<file path="config.mk">
export PLATFORM = ihp-sg13g2
export DESIGN_NAME = output_forward_mac
export DESIGN_NICKNAME = d
export VERILOG_FILES = /design/src/rtl/output_forward_mac.sv
export SDC_FILE = /design/constraint.sdc
export NUM_CORES = 1
export LEC_CHECK = 0
export BUFFER_PORTS_ARGS = -buffer_cell sg13g2_buf_2
export CAP_MARGIN = 20
export CORE_ASPECT_RATIO = 0.5
export CORE_MARGIN = 22
export CORE_UTILIZATION = 55
export CTS_BUF_LIST = sg13g2_buf_8
export DETAILED_ROUTE_END_ITERATION = 16
export GPL_TIMING_DRIVEN = 0
export HOLD_SLACK_MARGIN = 0.02
export PLACE_DENSITY_LB_ADDON = 0.2
export SETUP_SLACK_MARGIN = 0.3
export SLEW_MARGIN = 20
export SYNTH_ARGS = -nofsm -noshare
export SYNTH_HDL_FRONTEND = slang
export SYNTH_SLANG_ARGS = --single-unit
</file>
<file path="constraint.sdc">
create_clock -name clk_i -period 3.8 [get_ports clk_i]
set_clock_uncertainty 0.15 [all_clocks]
set_input_delay 0.38 -clock clk_i [delete_from_list [all_inputs] [get_ports clk_i]]
set_output_delay 0.38 -clock clk_i [all_outputs]
set_load 0.02 [all_outputs]
</file>
<file path="src/rtl/output_forward_mac.sv">
// -----------------------------------------------------------------------------
// output_forward_mac
//   Forward-pass output neuron. It takes N_HIDDEN (hidden_val, weight) pairs
//   over a valid/ready handshake, forms each unsigned product, and adds it into a
//   saturating accumulator. At the end of a pass it publishes the registered sum
//   on final_o, together with a one-cycle done_o pulse.
//
//   Optional feature macro: OUTPUT_BIAS_EN
//     defined   : adds port bias_i. The accumulator starts from the zero-extended
//                 bias_i value sampled on the start_i cycle.
//     undefined : there is no bias_i port and the accumulator starts from zero.
//
// Ports
//   clk_i         in   1          clock; all state changes on the rising edge
//   rst_i         in   1          asynchronous reset, active-high
//   clear_i       in   1          synchronous clear: return to idle, zero final_o
//   start_i       in   1          begin a pass (only honoured while idle)
//   hid_valid_i   in   1          hidden_val_i / w_i pair is valid
//   hid_ready_o   out  1          pair is accepted this cycle (accumulating)
//   hidden_val_i  in   HID_W      hidden neuron activation (unsigned)
//   w_i           in   W_W        matching output weight (unsigned)
//   bias_i        in   W_W        initial accumulator value (OUTPUT_BIAS_EN only)
//   idx_o         out  IDX_W      index of the pair expected next
//   busy_o        out  1          high while accumulating
//   done_o        out  1          one-cycle pulse; final_o holds the new sum
//   final_o       out  ACC_W      registered neuron sum
//   ovf_o         out  1          sticky for each pass: saturation occurred
// -----------------------------------------------------------------------------
module output_forward_mac #(
  parameter int N_HIDDEN = 4,
  parameter int HID_W    = 10,
  parameter int W_W      = 8,
  parameter int ACC_W    = 23,
  localparam int IDX_W   = (N_HIDDEN > 1) ? $clog2(N_HIDDEN) : 1
) (
  input  logic             clk_i,
  input  logic             rst_i,
  input  logic             clear_i,
  input  logic             start_i,
  input  logic             hid_valid_i,
  output logic             hid_ready_o,
  input  logic [HID_W-1:0] hidden_val_i,
  input  logic [W_W-1:0]   w_i,
`ifdef OUTPUT_BIAS_EN
  input  logic [W_W-1:0]   bias_i,
`endif
  output logic [IDX_W-1:0] idx_o,
  output logic             busy_o,
  output logic             done_o,
  output logic [ACC_W-1:0] final_o,
  output logic             ovf_o
);

  localparam int PROD_W = HID_W + W_W;
  localparam logic [IDX_W-1:0] LAST_IDX = IDX_W'(N_HIDDEN - 1);

  typedef enum logic [1:0] {
    ST_IDLE  = 2'd0,
    ST_ACCUM = 2'd1,
    ST_DONE  = 2'd2
  } state_t;

  // Adds the product to the accumulator at ACC_W+1 bits and clamps on carry-out.
  // The return value is {overflow_flag, clamped_sum}. Once the accumulator is at
  // full scale, any non-zero product carries out again, so saturation persists.
  function automatic logic [ACC_W:0] sat_add(input logic [ACC_W-1:0] acc,
                                             input logic [PROD_W-1:0] prod);
    logic [ACC_W:0] sum;
    sum = {1'b0, acc} + {{(ACC_W + 1 - PROD_W){1'b0}}, prod};
    if (sum[ACC_W]) begin
      sat_add = {1'b1, {ACC_W{1'b1}}};
    end else begin
      sat_add = sum;
    end
  endfunction

  state_t             state_r;
  state_t             state_nxt_s;
  logic [ACC_W-1:0]   acc_r;
  logic [IDX_W-1:0]   idx_r;
  logic [ACC_W-1:0]   final_r;
  logic               done_r;
  logic               ovf_r;

  logic               ready_s;
  logic               busy_s;
  logic               xfer_s;
  logic               last_s;
  logic [PROD_W-1:0]  prod_s;
  logic [ACC_W:0]     sat_s;
  logic [ACC_W-1:0]   init_s;

  assign xfer_s = hid_valid_i && ready_s;
  assign last_s = (idx_r == LAST_IDX);
  assign prod_s = PROD_W'(hidden_val_i) * PROD_W'(w_i);
  assign sat_s  = sat_add(acc_r, prod_s);

`ifdef OUTPUT_BIAS_EN
  assign init_s = {{(ACC_W - W_W){1'b0}}, bias_i};
`else
  assign init_s = {ACC_W{1'b0}};
`endif

  // FSM state register.
  always_ff @(posedge clk_i or posedge rst_i) begin
    if (rst_i) begin
      state_r <= ST_IDLE;
    end else begin
      state_r <= state_nxt_s;
    end
  end

  // FSM next-state logic; clear_i overrides both start_i and a pending transfer.
  always_comb begin
    state_nxt_s = state_r;
    if (clear_i) begin
      state_nxt_s = ST_IDLE;
    end else begin
      case (state_r)
        ST_IDLE: begin
          if (start_i) begin
            state_nxt_s = ST_ACCUM;
          end else begin
            state_nxt_s = ST_IDLE;
          end
        end
        ST_ACCUM: begin
          if (xfer_s && last_s) begin
            state_nxt_s = ST_DONE;
          end else begin
            state_nxt_s = ST_ACCUM;
          end
        end
        ST_DONE: begin
          state_nxt_s = ST_IDLE;
        end
        default: begin
          state_nxt_s = ST_IDLE;
        end
      endcase
    end
  end

  // FSM output decode: the handshake is open only while accumulating.
  always_comb begin
    ready_s = 1'b0;
    busy_s  = 1'b0;
    case (state_r)
      ST_ACCUM: begin
        ready_s = 1'b1;
        busy_s  = 1'b1;
      end
      ST_IDLE, ST_DONE: begin
        ready_s = 1'b0;
        busy_s  = 1'b0;
      end
      default: begin
        ready_s = 1'b0;
        busy_s  = 1'b0;
      end
    endcase
  end

  // Datapath: accumulator, pair index, published result, done pulse, and sticky overflow.
  // final_o and done_o are loaded on the last transfer edge. As a result, the done_o
  // cycle already shows the new sum to the consumer.
  always_ff @(posedge clk_i or posedge rst_i) begin
    if (rst_i) begin
      acc_r   <= {ACC_W{1'b0}};
      idx_r   <= {IDX_W{1'b0}};
      final_r <= {ACC_W{1'b0}};
      done_r  <= 1'b0;
      ovf_r   <= 1'b0;
    end else if (clear_i) begin
      acc_r   <= {ACC_W{1'b0}};
      idx_r   <= {IDX_W{1'b0}};
      final_r <= {ACC_W{1'b0}};
      done_r  <= 1'b0;
      ovf_r   <= 1'b0;
    end else begin
      done_r <= 1'b0;
      case (state_r)
        ST_IDLE: begin
          if (start_i) begin
            acc_r <= init_s;
            idx_r <= {IDX_W{1'b0}};
            ovf_r <= 1'b0;
          end
        end
        ST_ACCUM: begin
          if (xfer_s) begin
            acc_r <= sat_s[ACC_W-1:0];
            ovf_r <= ovf_r | sat_s[ACC_W];
            if (last_s) begin
              idx_r   <= {IDX_W{1'b0}};
              final_r <= sat_s[ACC_W-1:0];
              done_r  <= 1'b1;
            end else begin
              idx_r <= idx_r + IDX_W'(1);
            end
          end
        end
        ST_DONE: begin
          idx_r <= {IDX_W{1'b0}};
        end
        default: begin
          idx_r <= {IDX_W{1'b0}};
        end
      endcase
    end
  end

  assign hid_ready_o = ready_s;
  assign busy_o      = busy_s;
  assign idx_o       = idx_r;
  assign done_o      = done_r;
  assign final_o     = final_r;
  assign ovf_o       = ovf_r;

endmodule
</file>
==> results of run 1 <==
-- repair_timing --
| action | in CTS | in global routing |
|---|---|---|
| pin swaps | 21 | 48 |
| setup endpoints to repair | 47 | 47 |
| setup buffers | 28 | 37 |
| resized for setup | 22 | 35 |
-- worst max-delay path: cells and delay by family --
family,cells,cell delay [ps]
AOI/OAI and AO/OA,5,630
xor gates and xnor gates,4,650
buffers and inverters,10,1050
and+or+nand+nor,6,520
-- synth_stat cells, drive strengths merged --
master,instances
or2,24
xor2,34
nor2,85
and4,6
o21ai,119
a22oi,26
a21oi,67
nand3b,8
nand4,21
nand2,149
a21o,17
buf,84
xnor2,122
nor4,9
and2,30
inv,47
nand3,16
mux2,5
and3,9
or3,7
nor3,41
dfrbpq,51
a221oi,17
nor2b,7
or4,5
nand2b,14
-- cell usage in the layout, fill, tap and decap left out, drive strengths merged --
cell / synthesis / layout
and2: 30 / 30
or4: 5 / 5
xnor2: 122 / 122
mux2: 5 / 5
nor3: 41 / 41
nor4: 9 / 9
a221oi: 17 / 17
a21o: 17 / 17
and3: 9 / 9
or2: 24 / 24
nand2b: 14 / 14
nand3: 16 / 16
nor2b: 7 / 7
a21oi: 67 / 67
buf: 84 / 250
nor2: 85 / 85
o21ai: 119 / 119
a22oi: 26 / 26
or3: 7 / 7
and4: 6 / 6
dfrbpq: 51 / 51
xor2: 34 / 34
inv: 47 / 52
nand2: 149 / 149
nand4: 21 / 21
nand3b: 8 / 8
-- flip-flops by register name (all words and copies together), names as in the netlist --
signal	count
state_r	1
done_o	1
acc_r	23
ovf_o	1
final_o	23
idx_o	2
-- where the power goes --
| group | switching [W] | internal, W | total [W] |
|---|---|---|---|
| Combinational | 0.00123 | 0.000867 | 0.00210 |
| Clock | 0.000136 | 0.000178 | 0.000315 |
| Sequential | 0.0000274 | 0.000780 | 0.000808 |
| Total | 0.00139 | 0.00183 | 0.00322 |
-- layer usage --
metal / GRT usage (%) / up-vias / wire [um]
Metal1: - / 3821 / -
Metal2: 22.9 / 3502 / 14000
Metal3: 16.9 / 334 / 13900
Metal4: 0.0469 / 8 / 1510
Metal5: 0 / - / 54
-- kinds of logic (layout without fill, tap and decap cells) --
logic type / after synthesis / count (layout)
flip-flops: 51 / 51
multiplexers: 5 / 5
AO/OA/AOI/OAI: 246 / 246
XOR/XNOR: 156 / 156
buffers and inverters: 131 / 302
AND/OR/NAND/NOR: 431 / 431
-- layout make-up --
cell class,instances,area [um^2]
plain buffers,84,1150
clock buffers,9,212
clock inverters,5,27.2
fillers,1191,7550
inverters,47,256
multi-input cells,838,8620
flip-flops and latches,51,2500
repair buffers,157,1380
-- stage by stage --
step                std cells  TNS (ps)
floorplan                1020         0
global placement         1057         0
detailed placement       1112    -15710
CTS                      1154         0
global route             1191         0
finish                   1191         0
-- worst max path at each step --
| stage | startpoint | to | slack [ps] | depth (start not counted) |
|---|---|---|---|---|
| after floorplan | hidden_val_i[3] | acc_r[19] | 970 | 18 |
| after global placement | w_i[0] | final_o[3] | 410 | 20 |
| after detailed placement | w_i[5] | acc_r[15] | -530 | 24 |
| after CTS | w_i[0] | acc_r[15] | 310 | 25 |
| after global routing | w_i[3] | acc_r[18] | 250 | 25 |
| final | hidden_val_i[3] | final_o[16] | 450 | 25 |
==> flow_summary_export.csv, run 1 <==
group,metric,value,unit
sta,hold_slack,152,ps
sta,finalMaxSlewViolations,0,
worst_hold_path,hold_end,"final_o[20]",
drt,ant_nets,0,
sta,min_period_over_period,88.2,%
floorplan,io_pins,52,
sta,slew-limit-headroom,87.3,%
outcome,status,"finished clean",
sta,drv_fanout,0,
logic_synthesis,synth_seq_area_share,20.1,%
critical_path,path_class,"in2reg",
worst_hold_path,holdCritPathClass,"reg2reg",
power,ir_drop,4020,uV
sta,worst_pin_slew,319,ps
sta,fin_crit,3350,ps
drt,via_per_inst,6.44,
logic_synthesis,synth_top_area_cell,"dfrbpq_1",
placement,dpl_cell_area,0.0132,mm^2
critical_path,path_max_fanout,8,
logic_synthesis,synth_compound_area_share,19.7,%
power,finalPower,0.00322,W
drt,drc,0,
logic_synthesis,synth_top_area_share,20.1,%
sta,hold_violations,0,
critical_path,cp_slowest_cell,"buf_1",
clocking,insertion_delay,180,ps
critical_path,crit_path_start_kind,"primary input",
logic_synthesis,synth_xor_area_share,18.2,%
clocking,cts_num_sinks,51,
layout,drive_above_1_share,13.3,%
sta,max_freq,0.298,GHz
clocking,clkTransAtPathRegs,30,ps
logic_synthesis,ys_types,35,
drt,initialDrtViolationCount,595,
global_routing,grt_pass1_vias,7267,
sta,rsz0062_at_grt,"no",
critical_path,crit_path_end_kind,"flip-flop",
global_routing,antenna_found_initial,0,
flow_run,maxCapViolCount,0,
layout,antenna_cells,0,
sta,setup_viol,0,
layout,nNetsFinal,1211,
drt,dr.pass1.iters,5,
logic_synthesis,yosysWarnings,1,
clocking,clk_path_buf_depth,2,
sta,worst_slack,447,ps
critical_path,worst_path_most_repeated_cell,"buf_4",
logic_synthesis,synth_comb_area_leader,"simple AND/OR/NAND/NOR gates",
logic_synthesis,synth_cells,1020,
global_routing,grt_pass1_wl,45300,um
floorplan,die-area,0.0386,mm^2
logic_synthesis,synth_simple_gate_area_share,30.0,%
layout,finalInstanceArea,0.0141,mm^2
power,power_density,227,mW/mm^2
critical_path,worstPathArrival,3260,ps
logic_synthesis,netlist_area,0.0125,mm^2
placement,gp_congestion,0.500,
global_routing,track_usage,9.79,%
clocking,cts-root-buf,"buf_8",
layout,final_util,65.2,%
clocking,cts_buffers,9,
logic_synthesis,ys_ff_latch,51,
global_routing,grt_overflow,0,
power,p_leak,549,nW
placement,io_buffers,37,
floorplan,chipWidth,257,um
placement,hpwl,23300,um
global_routing,grt_max_degree,9,
logic_synthesis,synthTopCellsByArea,"dfrbpq_1, xnor2_1, o21ai_1, nand2_1, nor2_1",
critical_path,max_stage_delay,200,ps
clocking,cts_tree,"built",
clocking,postCtsHoldBufs,0,
drt,vias,7665,
floorplan,fp-row-count,27,
drt,routed_wirelength,29500,um
placement,pre_cts_slack,-533,ps
drt,wl_per_cell,24.8,um
floorplan,die_h,150,um
logic_synthesis,synth.area.mux_share,0.728,%
worst_hold_path,hold_depth,2,
clocking,ctsHtreeMaxLevel,3,
critical_path,critical_path.reg2reg.endpoint,"final_o[16]",
critical_path,cp.required,3700,ps
logic_synthesis,syn_avg_cell_area,12.2,um^2
floorplan,tap_cells,0,
critical_path,worstReg2RegStart,"acc_r[8]",
critical_path,rr_worst_depth,21,
floorplan,start_util,57.4,%
layout,synthToLayoutAreaGrowth,13.6,%
floorplan,core_area,0.0217,mm^2
logic_synthesis,syn-num-nets,1043,
critical_path,ff2ff_setup_slack,800,ps
worst_hold_path,holdCritStartpoint,"final_o[20]",
(Power assumes the default switching activity.)
==> run 2, diff against run 1 <==
--- a/config.mk
+++ b/config.mk
@@ -5,6 +5,7 @@
 export SDC_FILE = /design/constraint.sdc
 export NUM_CORES = 1
 export LEC_CHECK = 0
+export ABC_AREA = 1
 export BUFFER_PORTS_ARGS = -buffer_cell sg13g2_buf_2
 export CAP_MARGIN = 20
 export CORE_ASPECT_RATIO = 0.5
==> flow_summary_export.csv, run 2 <==
group,metric,value,unit
outcome,status,"finished clean",
layout,finalInstanceArea,0.0118,mm^2
drt,drc,0,
clocking,clkTransAtPathRegs,30,ps
sta,rsz0062_at_grt,"yes",
logic_synthesis,netlist_area,0.0103,mm^2
logic_synthesis,synth_top_cells_by_count,"nand2_1, inv_1, xnor2_1",
global_routing,grt_max_degree,9,
sta,drv_fanout,0,
flow_run,maxCapViolCount,0,
critical_path,cp_slowest_cell,"xor2_1",
sta,worst_pin_slew,316,ps
critical_path,crit_path_start_kind,"primary input",
critical_path,max_stage_delay,160,ps
clocking,postCtsHoldBufs,0,
logic_synthesis,ys_types,29,
critical_path,path_max_fanout,8,
drt,initialDrtViolationCount,345,
logic_synthesis,yosysWarnings,1,
drt,dr.pass1.iters,5,
global_routing,track_usage,8.53,%
sta,worst_slack,322,ps
logic_synthesis,synth_ff_type,"dfrbpq_1",
drt,via_per_inst,5.65,
clocking,cts_num_sinks,51,
logic_synthesis,synthTopCellsByArea,"dfrbpq_1, nand2_1, xnor2_1, xor2_1, inv_1",
logic_synthesis,synth_top_area_cell,"dfrbpq_1",
power,p_leak,469,nW
worst_hold_path,holdCritPathClass,"reg2reg",
drt,vias,5610,
sta,hold_slack,141,ps
floorplan,core_area,0.0182,mm^2
logic_synthesis,synth.most_common_cell,"nand2_1",
logic_synthesis,synth_seq_area_share,24.3,%
placement,hpwl,17700,um
clocking,ctsHtreeMaxLevel,3,
drt,routed_wirelength,22000,um
floorplan,chipWidth,237,um
placement,dpl_cell_area,0.0108,mm^2
logic_synthesis,synth_top_area_share,24.3,%
floorplan,die-area,0.0334,mm^2
placement,gp_congestion,0.519,
logic_synthesis,syn-num-nets,899,
clocking,cts-root-buf,"buf_8",
sta,finalMaxSlewViolations,0,
sta,max_freq,0.288,GHz
layout,final_util,64.4,%
critical_path,cp.required,3700,ps
floorplan,start_util,56.3,%
clocking,clk_path_buf_depth,2,
layout,instances_no_fill,993,
logic_synthesis,synth_cells,876,
clocking,cts_buffers,9,
floorplan,tap_cells,0,
critical_path,crit_path_end_kind,"flip-flop",
drt,ant_nets,0,
logic_synthesis,ys_ff_latch,51,
layout,drive_above_1_share,16.4,%
sta,fin_crit,3480,ps
global_routing,antenna_found_initial,0,
critical_path,worstPathArrival,3370,ps
layout,antenna_cells,0,
critical_path,worst_path_most_repeated_cell,"nand2_2",
global_routing,grt_pass1_wl,33200,um
layout,multiInputGateArea,0.00681,mm^2
clocking,insertion_delay,180,ps
sta,setup_viol,0,
power,power_density,265,mW/mm^2
floorplan,io_pins,52,
clocking,cts_tree,"built",
drt,wl_per_cell,22.1,um
placement,io_buffers,34,
sta,hold_violations,0,
layout,synthToLayoutAreaGrowth,14.4,%
power,ir_drop,20500,uV
floorplan,die_h,141,um
sta,min_period_over_period,91.5,%
floorplan,fp-row-count,25,
sta,slew-limit-headroom,87.4,%
layout,nNetsFinal,1013,
layout,fillerInstances,1013,
placement,pre_cts_slack,-385,ps
layout,regArea,0.00250,mm^2
layout,final_common_cell,"nand2_1",
critical_path,path_class,"in2reg",
logic_synthesis,syn_avg_cell_area,11.7,um^2
placement,placed_cells,938,
global_routing,grt_overflow,0,
global_routing,grt_pass1_vias,5416,
layout,final_cell_mix,"nand2_1, inv_1, xnor2_1",
## run 2: area by class of cell
cell class / count / area share, %
clock inverters: 5 / 0.232
flip-flops and latches: 51 / 21.3
repair buffers: 103 / 9.28
inverters: 104 / 4.83
plain buffers: 30 / 4.65
multi-input cells: 691 / 57.9
clock buffers: 9 / 1.81
## run 2: per-layer routing
metal	GRT usage, %	up-vias	routed length (um)
Metal3	15.0	145	10300
Metal5	0	-	65
Metal2	19.6	2486	10800
Metal1	-	2972	-
Metal4	0	7	749
## run 2: per-stage QoR
stage | setup TNS, ps | total power, W
after CTS | 0 | 0.00295
after floorplan | 0 | 0.00225
after global routing | 0 | 0.00332
final | 0 | 0.00311
after detailed placement | -11870 | 0.00258
after global placement | 0 | 0.00253
## run 2: final timing paths
path,slack (ps),start,cells past startpoint,end
max in group asynchronous,2480,rst_i,5,ovf_o
min,140,ovf_o,2,ovf_o
max,320,w_i[0],35,acc_r[8]
min in group asynchronous,440,rst_i,3,final_o[19]
min reg2reg,140,ovf_o,2,ovf_o
max reg2reg,630,acc_r[6],31,acc_r[8]
## run 2: what timing repair did
action	in CTS	in global routing
endpoints found under the setup margin	45	47
setup buffers	11	30
hold endpoints to repair	0	0
gates cloned	0	0
gates resized for setup	15	63
pin swaps	7	34
## run 2: critical path: cells and delay by family
family / cells / cell delay [ps]
xor gates and xnor gates: 6 / 810
buffers and inverters: 8 / 610
and+or+nand+nor: 20 / 1490
AOI/OAI and AO/OA: 1 / 40
## run 2: power by group
part	internal [W]	switching, W
combinational	0.000813	0.00112
sequential	0.000831	0.0000278
clock	0.000179	0.000144
## run 2: cell families after synthesis
logic type | Yosys count | synth area share [%]
xor+xnor | 135 | 19.1
simple gates | 436 | 34.1
buf+inv | 134 | 10.8
flops | 51 | 24.3
compound gates | 120 | 11.6
==> run 3, diff against run 2 <==
--- a/config.mk
+++ b/config.mk
@@ -13,9 +13,10 @@
 export CORE_UTILIZATION = 55
 export CTS_BUF_LIST = sg13g2_buf_8
 export DETAILED_ROUTE_END_ITERATION = 16
+export GPL_ROUTABILITY_DRIVEN = 0
 export GPL_TIMING_DRIVEN = 0
 export HOLD_SLACK_MARGIN = 0.02
-export PLACE_DENSITY_LB_ADDON = 0.2
+export PLACE_DENSITY = 0.85
 export SETUP_SLACK_MARGIN = 0.3
 export SLEW_MARGIN = 20
 export SYNTH_ARGS = -nofsm -noshare
==> flow_summary_export.csv, run 3 (synthesis results as in run 2) <==
group,metric,value,unit
drt,wl_per_cell,28.0,um
floorplan,io_pins,52,
worst_hold_path,holdCritPathClass,"reg2reg",
global_routing,antenna_found_initial,0,
layout,drive_above_1_share,18.6,%
power,p_sw,0.00173,W
sta,min_period_over_period,110,%
floorplan,tap_cells,0,
power,p_leak,454,nW
worst_hold_path,holdCritStartpoint,"ovf_o",
global_routing,grt_pass1_vias,6049,
clocking,ctsHtreeMaxLevel,3,
power,power.share.clock,8.5,%
drt,dr_wl_metal3,11800,um
clocking,postCtsHoldBufs,0,
drt,initialDrtViolationCount,878,
drt,via_per_inst,6.50,
clocking,clkTransAtPathRegs,40,ps
layout,fillerInstances,805,
floorplan,chipWidth,237,um
critical_path,path_max_fanout,6,
layout,regArea,0.00250,mm^2
drt,route.metal4.wl,5500,um
power,power_density,303,mW/mm^2
critical_path,rr_worst_depth,37,
flow_run,maxCapViolCount,0,
power,p_comb_share,69.0,%
clocking,cts-root-buf,"buf_8",
sta,finalMaxSlewViolations,0,
critical_path,cp.required,3710,ps
critical_path,ff2ff_setup_slack,-110,ps
sta,hold_violations,0,
layout,multiInputGateArea,0.00688,mm^2
layout,final_common_cell,"nand2_1",
layout,synthToLayoutAreaGrowth,23.6,%
placement,pre_cts_slack,-336,ps
sta,worst_pin_slew,360,ps
drt,ant_nets,0,
critical_path,worst_path_most_repeated_cell,"buf_1",
global_routing,grt_max_degree,9,
power,sequentialPowerShare,22.5,%
critical_path,crit_path_start_kind,"primary input",
sta,fin_crit,4190,ps
global_routing,grt_overflow,0,
floorplan,core_area,0.0182,mm^2
worst_hold_path,hold_depth,2,
sta,drv_fanout,0,
floorplan,die_h,141,um
power,ir_drop,7660,uV
critical_path,crit_path_end_kind,"flip-flop",
global_routing,grt_pass1_wl,39000,um
floorplan,fp-row-count,25,
layout,nNetsFinal,1123,
layout,final_cell_mix,"nand2_1, buf_1, inv_1",
drt,vias,7173,
floorplan,die-area,0.0334,mm^2
sta,setup_viol,46,
layout,final_util,69.6,%
power,switching_share,44.9,%
critical_path,max_stage_delay,210,ps
global_routing,track_usage,9.93,%
sta,worst_slack,-390,ps
placement,hpwl,17700,um
drt,drc,0,
clocking,cts_tree,"built",
clocking,cts_num_sinks,51,
critical_path,path_class,"in2reg",
floorplan,start_util,56.3,%
sta,slew-limit-headroom,85.7,%
layout,antenna_cells,0,
critical_path,worstReg2RegStart,"acc_r[6]",
clocking,clk_path_buf_depth,2,
drt,wl_metal2,13400,um
drt,routed_wirelength,30900,um
outcome,status,"finished, violations left",
worst_hold_path,hold_end,"ovf_o",
power,p_int,0.00212,W
drt,dr.pass1.iters,5,
sta,rsz0062_at_grt,"yes",
critical_path,critical_path.reg2reg.endpoint,"final_o[6]",
outcome,violations,"negative setup slack",
clocking,cts_buffers,9,
critical_path,cp_slowest_cell,"xor2_1",
sta,max_freq,0.239,GHz
placement,io_buffers,34,
critical_path,worstPathArrival,4100,ps
clocking,insertion_delay,180,ps
==> run 3: cell types whose count changed in the layout (fill, tap and decap cells not counted), sizes merged <==
cell | before | now
buf | 142 | 252
==> run 3: power by group through the flow <==
stage	Combinational (W)	Clock (W)	Sequential [W]
2_1_floorplan	0.00139	0	0.000866
3_3_place_gp	0.00162	0	0.000867
3_5_place_dp	0.00169	0	0.000867
4_1_cts	0.00204	0.000320	0.000860
5_1_grt	0.00279	0.000340	0.000868
6_report	0.00265	0.000327	0.000866
==> run 3: worst max-delay path: cells and delay by family <==
family / cells / cell delay, ps
buffers and inverters: 27 / 2100
xor gates and xnor gates: 7 / 1030
and+or+nand+nor: 6 / 450
AOI/OAI and AO/OA: 1 / 140
==> run 3: worst max-delay path by stage <==
stage	startpoint	slack [ps]	cells past startpoint	endpoint
floorplan	hidden_val_i[7]	730	28	acc_r[2]
global placement	w_i[0]	250	31	final_o[7]
detailed placement	w_i[0]	-340	31	acc_r[17]
CTS	w_i[3]	300	37	final_o[11]
global route	hidden_val_i[0]	-490	41	final_o[6]
finish	w_i[0]	-390	41	final_o[6]
==> run 3: final cells by class <==
| class | instances | area share (%) |
|---|---|---|
| buffer | 30 | 4.30 |
| inverter | 104 | 4.50 |
| sequential | 51 | 19.7 |
| timing repair buffer | 213 | 15.4 |
| clock inverter | 5 | 0.214 |
| multi-input combinational | 691 | 54.2 |
| clock buffer | 9 | 1.67 |
==> run 3: metrics by stage <==
step                hold WS (ps)  instance area (um^2)  setup TNS [ps]  cells  power [W]
floorplan                    132                 10300               0    876    0.00225
global placement             133                 10600               0    910    0.00249
detailed placement           134                 10800           -9700    938    0.00256
CTS                          145                 11900               0   1057    0.00322
global route                 168                 12700          -11540   1103    0.00399
finish                       148                 12700           -7350   1103    0.00385
==> run 3: timing repair <==
action / in CTS / in global routing
gates cloned: 0 / 0
hold endpoints to repair: 0 / 0
setup buffers: 105 / 46
setup endpoints to repair: 44 / 47
gates resized for setup: 27 / 94
pin swaps: 20 / 37
==> run 3: metal layers <==
layer / GRT usage (%) / part of all wire (%) / up-vias
Metal3: 14.5 / 38 / 697
Metal1: - / - / 3189
Metal5: 0 / 0.54 / -
Metal4: 1.54 / 18 / 33
Metal2: 25.0 / 43 / 3254
